<file path="config.mk">
export PLATFORM = ihp-sg13g2
export DESIGN_NAME = mod_counter_ud_flat
export DESIGN_NICKNAME = d
export VERILOG_FILES = /design/src/rtl/mod_counter_ud_if.sv /design/src/rtl/mod_counter_ud.sv /design/src/flat_wrapper.sv
export SDC_FILE = /design/constraint.sdc
export NUM_CORES = 1
export LEC_CHECK = 0
export BUFFER_PORTS_ARGS = -buffer_cell sg13g2_buf_2
export CORE_AREA = 18 18 81 84
export DETAILED_ROUTE_END_ITERATION = 10
export DIE_AREA = 0 0 99 102
export HOLD_SLACK_MARGIN = 0.06
export SLEW_MARGIN = 20
export SYNTH_ARGS = -nofsm -noshare
export SYNTH_HDL_FRONTEND = slang
export SYNTH_SLANG_ARGS = --single-unit
</file>
<file path="constraint.sdc">
create_clock -name clk -period 1.7 [get_ports clk]
set_clock_uncertainty 0.2 [all_clocks]
set_input_delay 0.255 -clock clk [delete_from_list [all_inputs] [get_ports clk]]
set_output_delay 0.255 -clock clk [all_outputs]
set_load 0.01 [all_outputs]
</file>
<file path="src/rtl/mod_counter_ud_if.sv">
// Control and status bundle for mod_counter_ud.
// The master drives the controls and the slave (the counter) drives count, tc and wrap.
interface mod_counter_ud_if #(
    parameter int WIDTH = 4
);
    logic             enable;
    logic             clear;
    logic             load;
    logic [WIDTH-1:0] load_val;
    logic             up_down;
    logic [WIDTH-1:0] limit;
    logic [WIDTH-1:0] count;
    logic             tc;
    logic             wrap;

    modport master (
        output enable, clear, load, load_val, up_down, limit,
        input  count, tc, wrap
    );

    modport slave (
        input  enable, clear, load, load_val, up_down, limit,
        output count, tc, wrap
    );
endinterface

</file>
<file path="src/rtl/mod_counter_ud.sv">
// Up/down modulo counter with a runtime terminal value, parallel load, synchronous clear,
// wrap or saturate at the bounds, and terminal-count/wrap outputs for cascading.
module mod_counter_ud #(
    parameter int WIDTH    = 4,
    parameter bit SATURATE = 1'b0
) (
    input logic              clk,
    input logic              rst,
    mod_counter_ud_if.slave  bus
);

    logic [WIDTH-1:0] count_q, count_d;
    logic             wrap_q,  wrap_d;
    logic             at_top;
    logic             at_zero;

    // at_top uses >= so that a limit lowered below the count still ends the up range.
    assign at_top  = (count_q >= bus.limit);
    assign at_zero = (count_q == '0);

    always_comb begin
        // NOTE: every output gets a default first, so no path can infer a latch.
        count_d = count_q;
        wrap_d  = 1'b0;

        if (bus.clear) begin
            count_d = '0;
        end else if (bus.load) begin
            count_d = (bus.load_val > bus.limit) ? bus.limit : bus.load_val;
        end else if (bus.enable) begin
            if (bus.up_down) begin
                if (!at_top) begin
                    count_d = count_q + WIDTH'(1);
                end else if (SATURATE) begin
                    count_d = bus.limit;
                end else begin
                    count_d = '0;
                    wrap_d  = 1'b1;
                end
            end else begin
                if (count_q > bus.limit) begin
                    count_d = bus.limit;
                end else if (!at_zero) begin
                    count_d = count_q - WIDTH'(1);
                end else if (!SATURATE) begin
                    count_d = bus.limit;
                    wrap_d  = 1'b1;
                end
            end
        end
    end

    always_ff @(posedge clk or negedge rst) begin
        if (!rst) begin
            count_q <= '0;
            wrap_q  <= 1'b0;
        end else begin
            // NOTE: non-blocking assignments keep every flop sampling pre-edge values.
            count_q <= count_d;
            wrap_q  <= wrap_d;
        end
    end

    assign bus.count = count_q;
    assign bus.wrap  = wrap_q;
    assign bus.tc    = bus.enable & ((bus.up_down & at_top) | (~bus.up_down & at_zero));

endmodule

</file>
<file path="src/flat_wrapper.sv">
// flat-port wrapper written by rule: the top's interface ports become plain ports
module mod_counter_ud_flat 
#(
    parameter int WIDTH    = 4,
    parameter bit SATURATE = 1'b0
)
  (clk, rst, bus_enable, bus_clear, bus_load, bus_load_val, bus_up_down, bus_limit, bus_count, bus_tc, bus_wrap);
  mod_counter_ud_if #(.WIDTH(WIDTH)) bus_i ();
  input logic clk;
  input logic rst;
  input wire logic [$bits(bus_i.enable)-1:0] bus_enable;
  input wire logic [$bits(bus_i.clear)-1:0] bus_clear;
  input wire logic [$bits(bus_i.load)-1:0] bus_load;
  input wire logic [$bits(bus_i.load_val)-1:0] bus_load_val;
  input wire logic [$bits(bus_i.up_down)-1:0] bus_up_down;
  input wire logic [$bits(bus_i.limit)-1:0] bus_limit;
  output wire logic [$bits(bus_i.count)-1:0] bus_count;
  output wire logic [$bits(bus_i.tc)-1:0] bus_tc;
  output wire logic [$bits(bus_i.wrap)-1:0] bus_wrap;
  assign bus_i.enable = bus_enable;
  assign bus_i.clear = bus_clear;
  assign bus_i.load = bus_load;
  assign bus_i.load_val = bus_load_val;
  assign bus_i.up_down = bus_up_down;
  assign bus_i.limit = bus_limit;
  assign bus_count = bus_i.count;
  assign bus_tc = bus_i.tc;
  assign bus_wrap = bus_i.wrap;
  mod_counter_ud #(.WIDTH(WIDTH), .SATURATE(SATURATE)) u_core (.clk(clk), .rst(rst), .bus(bus_i));
endmodule
</file>
Word-level counts from Yosys, hierarchy flattened:

Index checks and enable logic that the tools add are counted.

* bits in registers: 5
* input bits: 14
* output and inout bits: 6
* word-level logic and storage cells: 29

* $add $sub $neg: 2
* magnitude comparators: 3
* mux-type cells: 15
* bitwise logic cells: 5
* reduce and logical (&&, ||, !) cells: 2

Operators with widths (number)
* $mux W4: 8
* $gt A4 B4 Y1: 2
* $mux W1: 7
* $add A4 B1 Y4 const B: 1
* $ge A4 B4 Y1: 1
* $logic_not A4 Y1: 1
* $sub A4 B1 Y4 const B: 1
* $and A1 B1 Y1: 3
* $reduce_bool A3 Y1: 1
* $not A1 Y1: 1
* $or A1 B1 Y1: 1

Longest topological paths before layout:

Gate-level depths: netlist of the first run.

* depth after elaboration: 7
* mapped depth: 8
* mapped depth without buffers: 6

Least setup slack after synthesis of the first run:

No wires, ideal clock.

* path type: reg2out
* start: register u_core.count_q[1], in the netlist u_core.bus.count[1]
* end: output bus_tc
* arrival time: 0.989 ns
* data required time: 1.245 ns
* setup slack: 0.256 ns
* cell stages (with the launch flop): 8
* path buffers: 2
* cells stage by stage: dfrbpq_1 > buf_8 > nand2b_1 > a221oi_1 > or4_2 > buf_4 > o21ai_1 > nor2_1

* cells in the longest elaborated chain, start to end: 4
* elaborated cells between the ends (all ways): 6
* those cells by class: 1 x order compare; 4 x bitwise; 1 x reduce/logical

Ends and longest elaborated chain
* from (decl): RTL line mod_counter_ud.sv:12 `logic [WIDTH-1:0] count_q, count_d;`
* from (signal assigned): RTL line mod_counter_ud.sv:59 `count_q <= count_d;`
* $ge A4 B4 Y1 or $logic_not A4 Y1 (tied branches): RTL line mod_counter_ud.sv:18, mod_counter_ud.sv:19
* $and A1 B1 Y1: RTL line mod_counter_ud.sv:66 `assign bus.tc = bus.enable & ((bus.up_down & at_top) | (~bus.up_down & at_zero));`
* $or A1 B1 Y1 *: RTL line mod_counter_ud.sv:66
* $and A1 B1 Y1 *: RTL line mod_counter_ud.sv:66
* to (decl): RTL line flat_wrapper.sv:18 `output wire logic [$bits(bus_i.tc)-1:0] bus_tc;`

Mark *: on every way between the ends. The rest lies on a longest branch, timed or not.

Worst setup path in the final report of the first run:

Same ends and word-level chain as after synthesis.

==> results of run 1 <==
## flip-flops by register name (all words and copies together), names as in the netlist
register / cells
u_core.bus.wrap: 1
u_core.bus.count: 4
## cell type report
cell class | instances | area (µm²) | share of cell area
repair buffers | 29 | 244.9 | 0.1552
multi-input cells | 104 | 1023 | 0.6483
flip-flops and latches | 5 | 244.9 | 0.1552
clock buffers | 3 | 27.22 | 0.01724
clock inverters | 1 | 5.443 | 0.003448
inverters | 6 | 32.66 | 0.02069
## routing by layer
metal | wire length, µm | vias to the layer above
Metal3 | 1481 | 18
Metal5 | 0 | -
Metal4 | 68 | 0
Metal2 | 1727 | 410
Metal1 | - | 483
## what timing repair did
item,4_1_cts,5_1_grt
endpoints found under the setup margin,0,1
hold buffers,0,0
setup buffers,0,2
endpoints found under the hold margin,0,0
## placed cells by master, fill, tap and decap left out, drive strengths merged
cell and instances:
nand2b 12, mux2 1, nor3 7, a21oi 7
o21ai 14, nand3b 4, nor2b 8, or2 2
nor2 12, nand3 7, or4 1, dfrbpq 5
or3 1, nand2 8, a221oi 5, a21o 2
nor4 2, nand4 3, buf 32, and2 3
xnor2 4, inv 7, and4 1
## where the power goes
| part | internal, µW | switching [µW] |
|---|---|---|
| Clock | 36.3 | 28.3 |
| Sequential | 172 | 7.80 |
| Combinational | 74.2 | 91.9 |
## worst max path at each step
stage | from | endpoint | slack [ns] | cells after the start
2_1_floorplan | u_core.bus.count[1] | bus_tc | 0.26 | 7
3_3_place_gp | bus_limit[1] | bus_tc | 0.14 | 7
3_5_place_dp | bus_limit[1] | bus_tc | 0.08 | 7
4_1_cts | u_core.bus.count[1] | bus_tc | 0.07 | 6
5_1_grt | u_core.bus.count[3] | bus_tc | 0.01 | 6
6_report | u_core.bus.count[1] | bus_tc | 0.11 | 6
## per-stage QoR
stage,hold slack (ns),setup WS (ns),cell area (µm²),util
floorplan,0.1520,0.2558,1395,-
global placement,0.2609,0.1436,1531,0.3819
detailed placement,0.2528,0.08193,1531,0.3819
CTS,0.1192,0.06800,1564,0.3900
global route,0.1109,0.01293,1579,0.3937
finish,0.1221,0.1129,1579,0.3937
## critical path, cell delays in order, from the launching register on
cell and delay (ns):
sg13g2_dfrbpq_1 0.23, sg13g2_nand2b_1 0.10, sg13g2_a221oi_1 0.25, sg13g2_or4_2 0.18, sg13g2_o21ai_1 0.07, sg13g2_nor2_1 0.07, sg13g2_buf_2 0.09
## logic make-up (layout without fill, tap and decap cells)
logic type | after synthesis | count (layout)
simple gates | 71 | 71
xor+xnor | 4 | 4
compound gates | 28 | 28
buf+inv | 11 | 39
mux | 1 | 1
flops | 5 | 5
==> metrics.yaml, run 1 <==
fill_cells: 270
net_count_after_synthesis: 134
share_of_cells_above_drive_strength_1: 0.1757
htreeDepth: 1
setup_viol: 0
finalNonFillerCells: 148
detail_route.first_pass.iterations: 4
num_vias: 911
power_leakage_uw: 0.1570
initial_core_util: 0.3480
post_synth_xor_area_fraction: 0.04161
metal3_usage: 0.07135
grt_pass1_vias: 907
total_power_uw: 411.0
regToRegSetupSlack_ns: 0.27
synth-compound-area-share: 0.2068
min_period_ns: 1.587
tritoncts_buffer_count: 3
numPlacedInstances: 142
crit_path_start_kind: "flop"
coreArea_um2: 4010
cts.clk_slew.worst_paths_ns: 0.04
mean_post_synth_cell_area_um2: 11.63
clock_path_buffers: 2
grt_setup_unrepaired: "false"
floorplan_die_area_um2: 10100
ys_types: 27
largest_family_of_logic_cells_by_synthesized_area: "simple AND/OR/NAND/NOR gates"
io-pin-count: 20
vdd_ir_drop_max_mv: 0.7498
synth_simple_gate_area_share: 0.4707
post_cts_resize_count: 0
outcome: "completed"
timing.max_slew.rel_slack: 0.9008
arrival_worst_endpoint_ns: 1.13
critical_path_class: "flop to output pin"
synth-main-ff-cell: "sg13g2_dfrbpq_1"
row_count: 17
reg2reg_from: "u_core.bus.count[3]"
grt_util_metal4: 0
mappedNetlistArea_um2: 1395
top_usage_layer: "Metal2"
net_count_final: 163
place.port_buffers: 19
gpl.final_weighted_congestion: 0.5272
hold_violation_total_from_the_final_report: 0
drc_errors: 0
synthTopCellsByCount: "sg13g2_o21ai_1, sg13g2_nand2b_1, sg13g2_nor2_1, sg13g2_nand2_1, sg13g2_nor2b_1"
capturing_point_of_the_worst_reg2reg_path: "u_core.bus.count[2]"
grt_antenna_before_repair: 0
timing_worst_slew_pin_value_ns: 0.2488
seq_area_frac_synth: 0.1756
drt-initial-drc-count: 122
p_per_area_nw_per_um2: 260.4
worstSkewPairLatency_ns: 0.14
rr_worst_depth: 7
num_antenna_cells: 0
fmaxAchievable_mhz: 630.1
num_tap_cells: 0
hold_path.class: "primary input to async pin"
final-max-slew-violation-count: 0
post-synth-top-count-cell: "sg13g2_o21ai_1"
drt.antenna.violating_nets: 0
grtUsageTotal: 0.04641
dp_hpwl_um: 2701
drv_fanout: 0
grt_first_pass_wirelength_um: 5270
final_min_period_over_clock_period: 0.9336
setup.worst_path.end_class: "output pin"
tritoncts_clock_tree: "built"
synthMuxAreaShare: 0.01430
path_max_fanout: 4
cts_root_buf: "sg13g2_buf_2"
count_of_mapped_cells_out_of_synthesis: 120
die_h_um: 102
clock_sinks: 5
die_w_um: 99
synth.area.top_cells: "sg13g2_dfrbpq_1, sg13g2_o21ai_1, sg13g2_nand2b_1"
wl_per_cell_um: 22.14
max_cap_viol_count: 0
worst-endpoint-required_ns: 1.24
grt.metal2_usage: 0.1189
setup_total_negative_slack_ns: 0
ys_warn_count: 1
average_vias_per_placed_instance: 6.155
post-synth-top-area-fraction: 0.1756
area_growth_pct: 13.13
maximum_number_of_pins_on_one_net_before_global_route_repair: 9
synth_seq_cells: 5
synth_largest_area_cell: "sg13g2_dfrbpq_1"
grt-ovfl-total: 0
route.final.wire_length_um: 3277
Note: power is estimated with default switching activity, not from simulation.
==> run 2: changes to the inputs <==
Settings changed: CORE_AREA 18 18 81 84 to default, CORE_UTILIZATION from default to 35, DIE_AREA 0 0 99 102 to default.
==> run 2 against run 1 <==
- core utilization grew 2.0 points
- first-iteration DRC count shrank 30%
- sequential share of layout area grew 0.072 points
==> metrics.yaml, run 2 (same netlist as run 1, synthesis figures left out) <==
gpl.final_weighted_congestion: 0.4964
fill_cells: 280
layout.cells.most_common: "sg13g2_buf_2"
metal4_length_um: 63
worst-endpoint-required_ns: 1.24
num_vias: 884
final_min_period_over_clock_period: 0.9275
commonest_cells_after_routing_fill_and_taps_aside: "sg13g2_buf_2, sg13g2_o21ai_1, sg13g2_nor2_1, sg13g2_nand2b_1, sg13g2_buf_1"
cp_cell_sequence: "nor2b_1, nor3_1, or4_2, o21ai_1, nor2_1, buf_2"
worstSkewPairLatency_ns: 0.14
clock_path_buffers: 2
grt_pass1_vias: 871
drt.antenna.violating_nets: 0
average_vias_per_placed_instance: 6.014
path_max_fanout: 8
vdd_ir_drop_max_mv: 0.7868
min_period_ns: 1.577
hold_path.class: "primary input to async pin"
timing.critical_path.slowest_stage_cell: "sg13g2_dfrbpq_1"
largest_register_ff_count: 4
row_count: 16
cts_root_buf: "sg13g2_buf_2"
area_growth_pct: 12.61
largest_stage_delay_on_the_critical_path_ns: 0.27
timing.max_slew.rel_slack: 0.9044
hold_violation_total_from_the_final_report: 0
num_tap_cells: 0
max_cap_viol_count: 0
detail_route.first_pass.iterations: 4
drc_errors: 0
metal2Wirelength_um: 1724
arrival_worst_endpoint_ns: 1.12
tritoncts_buffer_count: 3
place.port_buffers: 19
drv_fanout: 0
num_antenna_cells: 0
tritoncts_clock_tree: "built"
die_h_um: 98.14
setup_total_negative_slack_ns: 0
grt_setup_unrepaired: "false"
floorplan_die_area_um2: 9631
fmaxAchievable_mhz: 634.2
critPathTopFamily: "simple AND/OR/NAND/NOR gates"
maximum_number_of_pins_on_one_net_before_global_route_repair: 9
grtUsageTotal: 0.04933
initial_core_util: 0.3669
wl_per_cell_um: 22.18
outcome: "completed"
cts.clk_slew.worst_paths_ns: 0.04
path_buf_inv: 1
setup_viol: 0
route.final.wire_length_um: 3261
share_of_cells_above_drive_strength_1: 0.1769
setup.worst_path.end_class: "output pin"
io-pin-count: 20
die_w_um: 98.14
total_power_uw: 410.2
timing_worst_slew_pin_value_ns: 0.2398
htreeDepth: 1
placement.cell_area_um2: 1531
fin_area_um2: 1571
coreArea_um2: 3803
crit_path_start_kind: "flop"
critical_path_class: "flop to output pin"
p_per_area_nw_per_um2: 261.1
numPlacedInstances: 142
grt_antenna_before_repair: 0
final-max-slew-violation-count: 0
grt_first_pass_wirelength_um: 5270
net_count_final: 162
grt-ovfl-total: 0
finalNonFillerCells: 147
drt-initial-drc-count: 86
dp_hpwl_um: 2687
routed-wl-metal3_um: 1473
clock_sinks: 5
power_leakage_uw: 0.1388
[run 2: changes by cell type in the layout (fill, tap and decap cells not counted)]
cell,previous run,this run
sg13g2_buf_1,10,9
[run 2: path summary, 6_finish.rpt]
kind | startpoint | slack (ns) | to | cells past startpoint
min in group clk | bus_enable | 0.14 | u_core.bus.wrap | 3
hold / removal | rst | 0.13 | u_core.bus.count[2] | 1
hold reg to reg | u_core.bus.count[3] | 0.28 | u_core.bus.count[3] | 3
setup reg to reg | u_core.bus.count[3] | 0.24 | u_core.bus.count[3] | 7
setup / recovery | u_core.bus.count[3] | 0.12 | bus_tc | 6
max in group asynchronous | rst | 1.15 | u_core.bus.wrap | 1
[run 2: per-layer routing]
layer / vias up / share of wire / global-route usage
Metal1: 481 / - / -
Metal2: 390 / 0.53 / 0.1266
Metal3: 13 / 0.45 / 0.07698
Metal4: 0 / 0.019 / 0
Metal5: - / 0 / 0
[run 2: area by class of cell]
cell class | instances | area (µm²) | area share
clock buffer | 3 | 27.22 | 0.01732
clock inverter | 1 | 5.443 | 0.003464
inverter | 6 | 32.66 | 0.02079
multi-input combinational | 104 | 1023 | 0.6513
sequential | 5 | 244.9 | 0.1559
timing repair buffer | 28 | 237.7 | 0.1513
[run 2: repair_timing]
action / CTS / global route
setup endpoints to repair: 0 / 1
gates resized for setup: 0 / 0
hold buffers: 0 / 0
setup buffers: 0 / 1
[run 2: stage by stage]
step | hold WS, ns | util | setup slack, ns
detailed placement | 0.2716 | 0.4027 | 0.1123
global route | 0.1239 | 0.4132 | 0.02077
global placement | 0.2679 | 0.4027 | 0.1479
CTS | 0.1271 | 0.4113 | 0.06450
finish | 0.1259 | 0.4132 | 0.1233
floorplan | 0.1520 | - | 0.2558
[run 2: power by group]
part | internal (µW) | switching [µW] | total (µW)
clock network | 36.3 | 29.7 | 66.2
registers | 172 | 8.33 | 181
logic | 72.9 | 90.5 | 163
==> run 3: changes to the inputs <==
Settings changed: ABC_AREA from default to 1, CORE_AREA from default to 18 18 81 84, CORE_UTILIZATION 35 to default, DIE_AREA from default to 0 0 99 102.
==> run 3 against run 2 <==
- final cell count down 4.8%
- critical path type unchanged
- wire length down 21%
- maximum frequency up 1.7%
- die area up 4.8%
- design area down 11%
==> metrics.yaml, run 3 <==
net_count_final: 155
post-synth-top-count-cell: "sg13g2_nand2_1"
share_of_cells_above_drive_strength_1: 0.2500
die_w_um: 99
synth-main-ff-cell: "sg13g2_dfrbpq_1"
power.share.clock: 0.153
ys_warn_count: 1
count_of_mapped_cells_out_of_synthesis: 117
drt.antenna.violating_nets: 0
drv_fanout: 0
grt_pass1_vias: 746
maximum_number_of_pins_on_one_net_before_global_route_repair: 9
worstSkewPairLatency_ns: 0.14
io-pin-count: 20
cts_hold_repair.buffers: 0
top_usage_layer: "Metal2"
grt.metal2_usage: 0.1044
grt-ovfl-total: 0
coreArea_um2: 4010
synth_seq_cells: 5
min_period_ns: 1.550
area_growth_pct: 14.35
synthTopCellsByCount: "sg13g2_nand2_1, sg13g2_inv_1, sg13g2_nand3_1, sg13g2_a21oi_1, sg13g2_nor2_1"
final_min_period_over_clock_period: 0.9118
cts_root_buf: "sg13g2_buf_2"
intPower_uw: 277.8
setup_total_negative_slack_ns: 0
largest_register_ff_count: 4
numPlacedInstances: 136
clock_sinks: 5
timing.critical_path.slowest_stage_cell: "sg13g2_dfrbpq_1"
setup_viol: 0
initial_core_util: 0.3059
timing.max_slew.rel_slack: 0.9396
synth_largest_area_cell: "sg13g2_dfrbpq_1"
synthMuxAreaShare: 0
tritoncts_clock_tree: "built"
setup.worst_path.end_class: "output pin"
post-synth-top-area-fraction: 0.1997
max_cap_viol_count: 0
gpl.final_weighted_congestion: 0.4792
htreeDepth: 1
crit_top_cell: "sg13g2_nor2_2"
synth-compound-area-share: 0.1524
detail_route.first_pass.iterations: 4
post_synth_xor_area_fraction: 0.07101
grt_util_metal4: 0
largest_stage_delay_on_the_critical_path_ns: 0.26
metal3_usage: 0.05165
num_tap_cells: 0
placement.cell_area_um2: 1366
vdd_ir_drop_max_mv: 1.521
drc_errors: 0
die_h_um: 102
grt_setup_unrepaired: "false"
commonest_cells_after_routing_fill_and_taps_aside: "sg13g2_nand2_1, sg13g2_buf_2, sg13g2_inv_1"
num_antenna_cells: 0
grt_antenna_before_repair: 0
dp_hpwl_um: 2194
power_leakage_uw: 0.1618
grtUsageTotal: 0.03765
share_seq_of_total_power: 0.456
critical_path_class: "flop to output pin"
finalNonFillerCells: 140
floorplan_die_area_um2: 10100
hold_violation_total_from_the_final_report: 0
fmaxAchievable_mhz: 645.1
arrival_worst_endpoint_ns: 1.10
ys_types: 19
drt-initial-drc-count: 71
place.port_buffers: 19
cts.clk_slew.worst_paths_ns: 0.04
wl_per_cell_um: 18.50
grt_first_pass_wirelength_um: 4334
path_max_fanout: 5
synth.area.top_cells: "sg13g2_dfrbpq_1, sg13g2_nand2_1, sg13g2_nand3_1"
largest_family_of_logic_cells_by_synthesized_area: "simple AND/OR/NAND/NOR gates"
cp_cell_sequence: "xor2_1, nor2_2, nand2_2, nand3_1, nor2_2, nor3_1, buf_2"
num_vias: 742
layout.cells.most_common: "sg13g2_nand2_1"
final-max-slew-violation-count: 0
switching_power_uw: 136.5
fin_area_um2: 1403
synth_simple_gate_area_share: 0.4660
timing_worst_slew_pin_value_ns: 0.1514
mappedNetlistArea_um2: 1227
average_vias_per_placed_instance: 5.300
hold_path.class: "primary input to async pin"
mean_post_synth_cell_area_um2: 10.48
net_count_after_synthesis: 131
worst-endpoint-required_ns: 1.24
route.final.wire_length_um: 2590
clock_path_buffers: 2
row_count: 17
outcome: "completed"
crit_path_start_kind: "flop"
p_comb_frac: 0.391
tritoncts_buffer_count: 3
seq_area_frac_synth: 0.1997
power_switching_share: 0.3292
p_per_area_nw_per_um2: 295.5
fin_util: 0.3498
run 3: cell types whose count changed in the layout (fill, tap and decap cells not counted), sizes merged, moves of 6 or more:
cell,before,now
nand3,7,13
nand2,8,34
o21ai,14,8
inv,7,16
nand2b,12,4
buf,31,24
run 3: critical path, delay by kind of cell, from the launching register on:
kind                      cells  cell delay, ns
buffers and inverters         1            0.09
xor gates and xnor gates      1            0.15
and+or+nand+nor               5            0.45
DFF                           1            0.26
run 3: repair_timing:
action | in CTS | in global routing
resized for setup | 0 | 2
setup endpoints to repair | 0 | 1
setup buffers | 0 | 0
run 3: per-stage QoR:
stage	setup slack (ns)	total power [µW]	hold slack [ns]
finish	0.1499	414.4	0.1192
global route	0.01182	447.5	0.1210
CTS	0.1251	415.0	0.1201
detailed placement	0.1701	351.2	0.1591
global placement	0.2057	349.4	0.1656
floorplan	0.3780	303.1	0.1520
run 3: cell families (layout without fill, tap and decap cells):
kind of cell | count (synthesis) | count (layout)
buffers and inverters | 17 | 40
DFF | 5 | 5
and+or+nand+nor | 69 | 69
AOI/OAI and AO/OA | 20 | 20
xor gates and xnor gates | 6 | 6
run 3: path summary, 6_finish.rpt:
| check | from | to | slack [ns] | cells past startpoint |
|---|---|---|---|---|
| max | u_core.bus.count[3] | bus_tc | 0.15 | 7 |
| min | rst | u_core.bus.count[1] | 0.12 | 1 |
| max reg2reg | u_core.bus.count[3] | u_core.bus.count[0] | 0.30 | 11 |
| min reg2reg | u_core.bus.count[2] | u_core.bus.count[2] | 0.16 | 2 |
| max in group asynchronous | rst | u_core.bus.wrap | 1.16 | 1 |
| min in group clk | bus_clear | u_core.bus.wrap | 0.15 | 3 |
run 3: final cells by class:
class	count	area, µm²
fillers	305	2607
multi-input cells	95	845.5
flip-flops and latches	5	248.6
repair buffers	21	186.9
inverters	15	88.91
clock buffers	3	27.22
clock inverters	1	5.443
run 3: per-layer routing:
metal,wire (µm),up-vias
Metal4,46,0
Metal5,0,-
Metal1,-,421
Metal3,991,11
Metal2,1553,310
run 3: power by group through the flow:
stage                     Combinational, µW  Sequential (µW)  Clock, µW
after CTS                               163              188       64.2
after detailed placement                162              190          0
after global routing                    186              191       70.4
after floorplan                         115              188          0
after global placement                  160              189          0
final                                   162              189       63.4
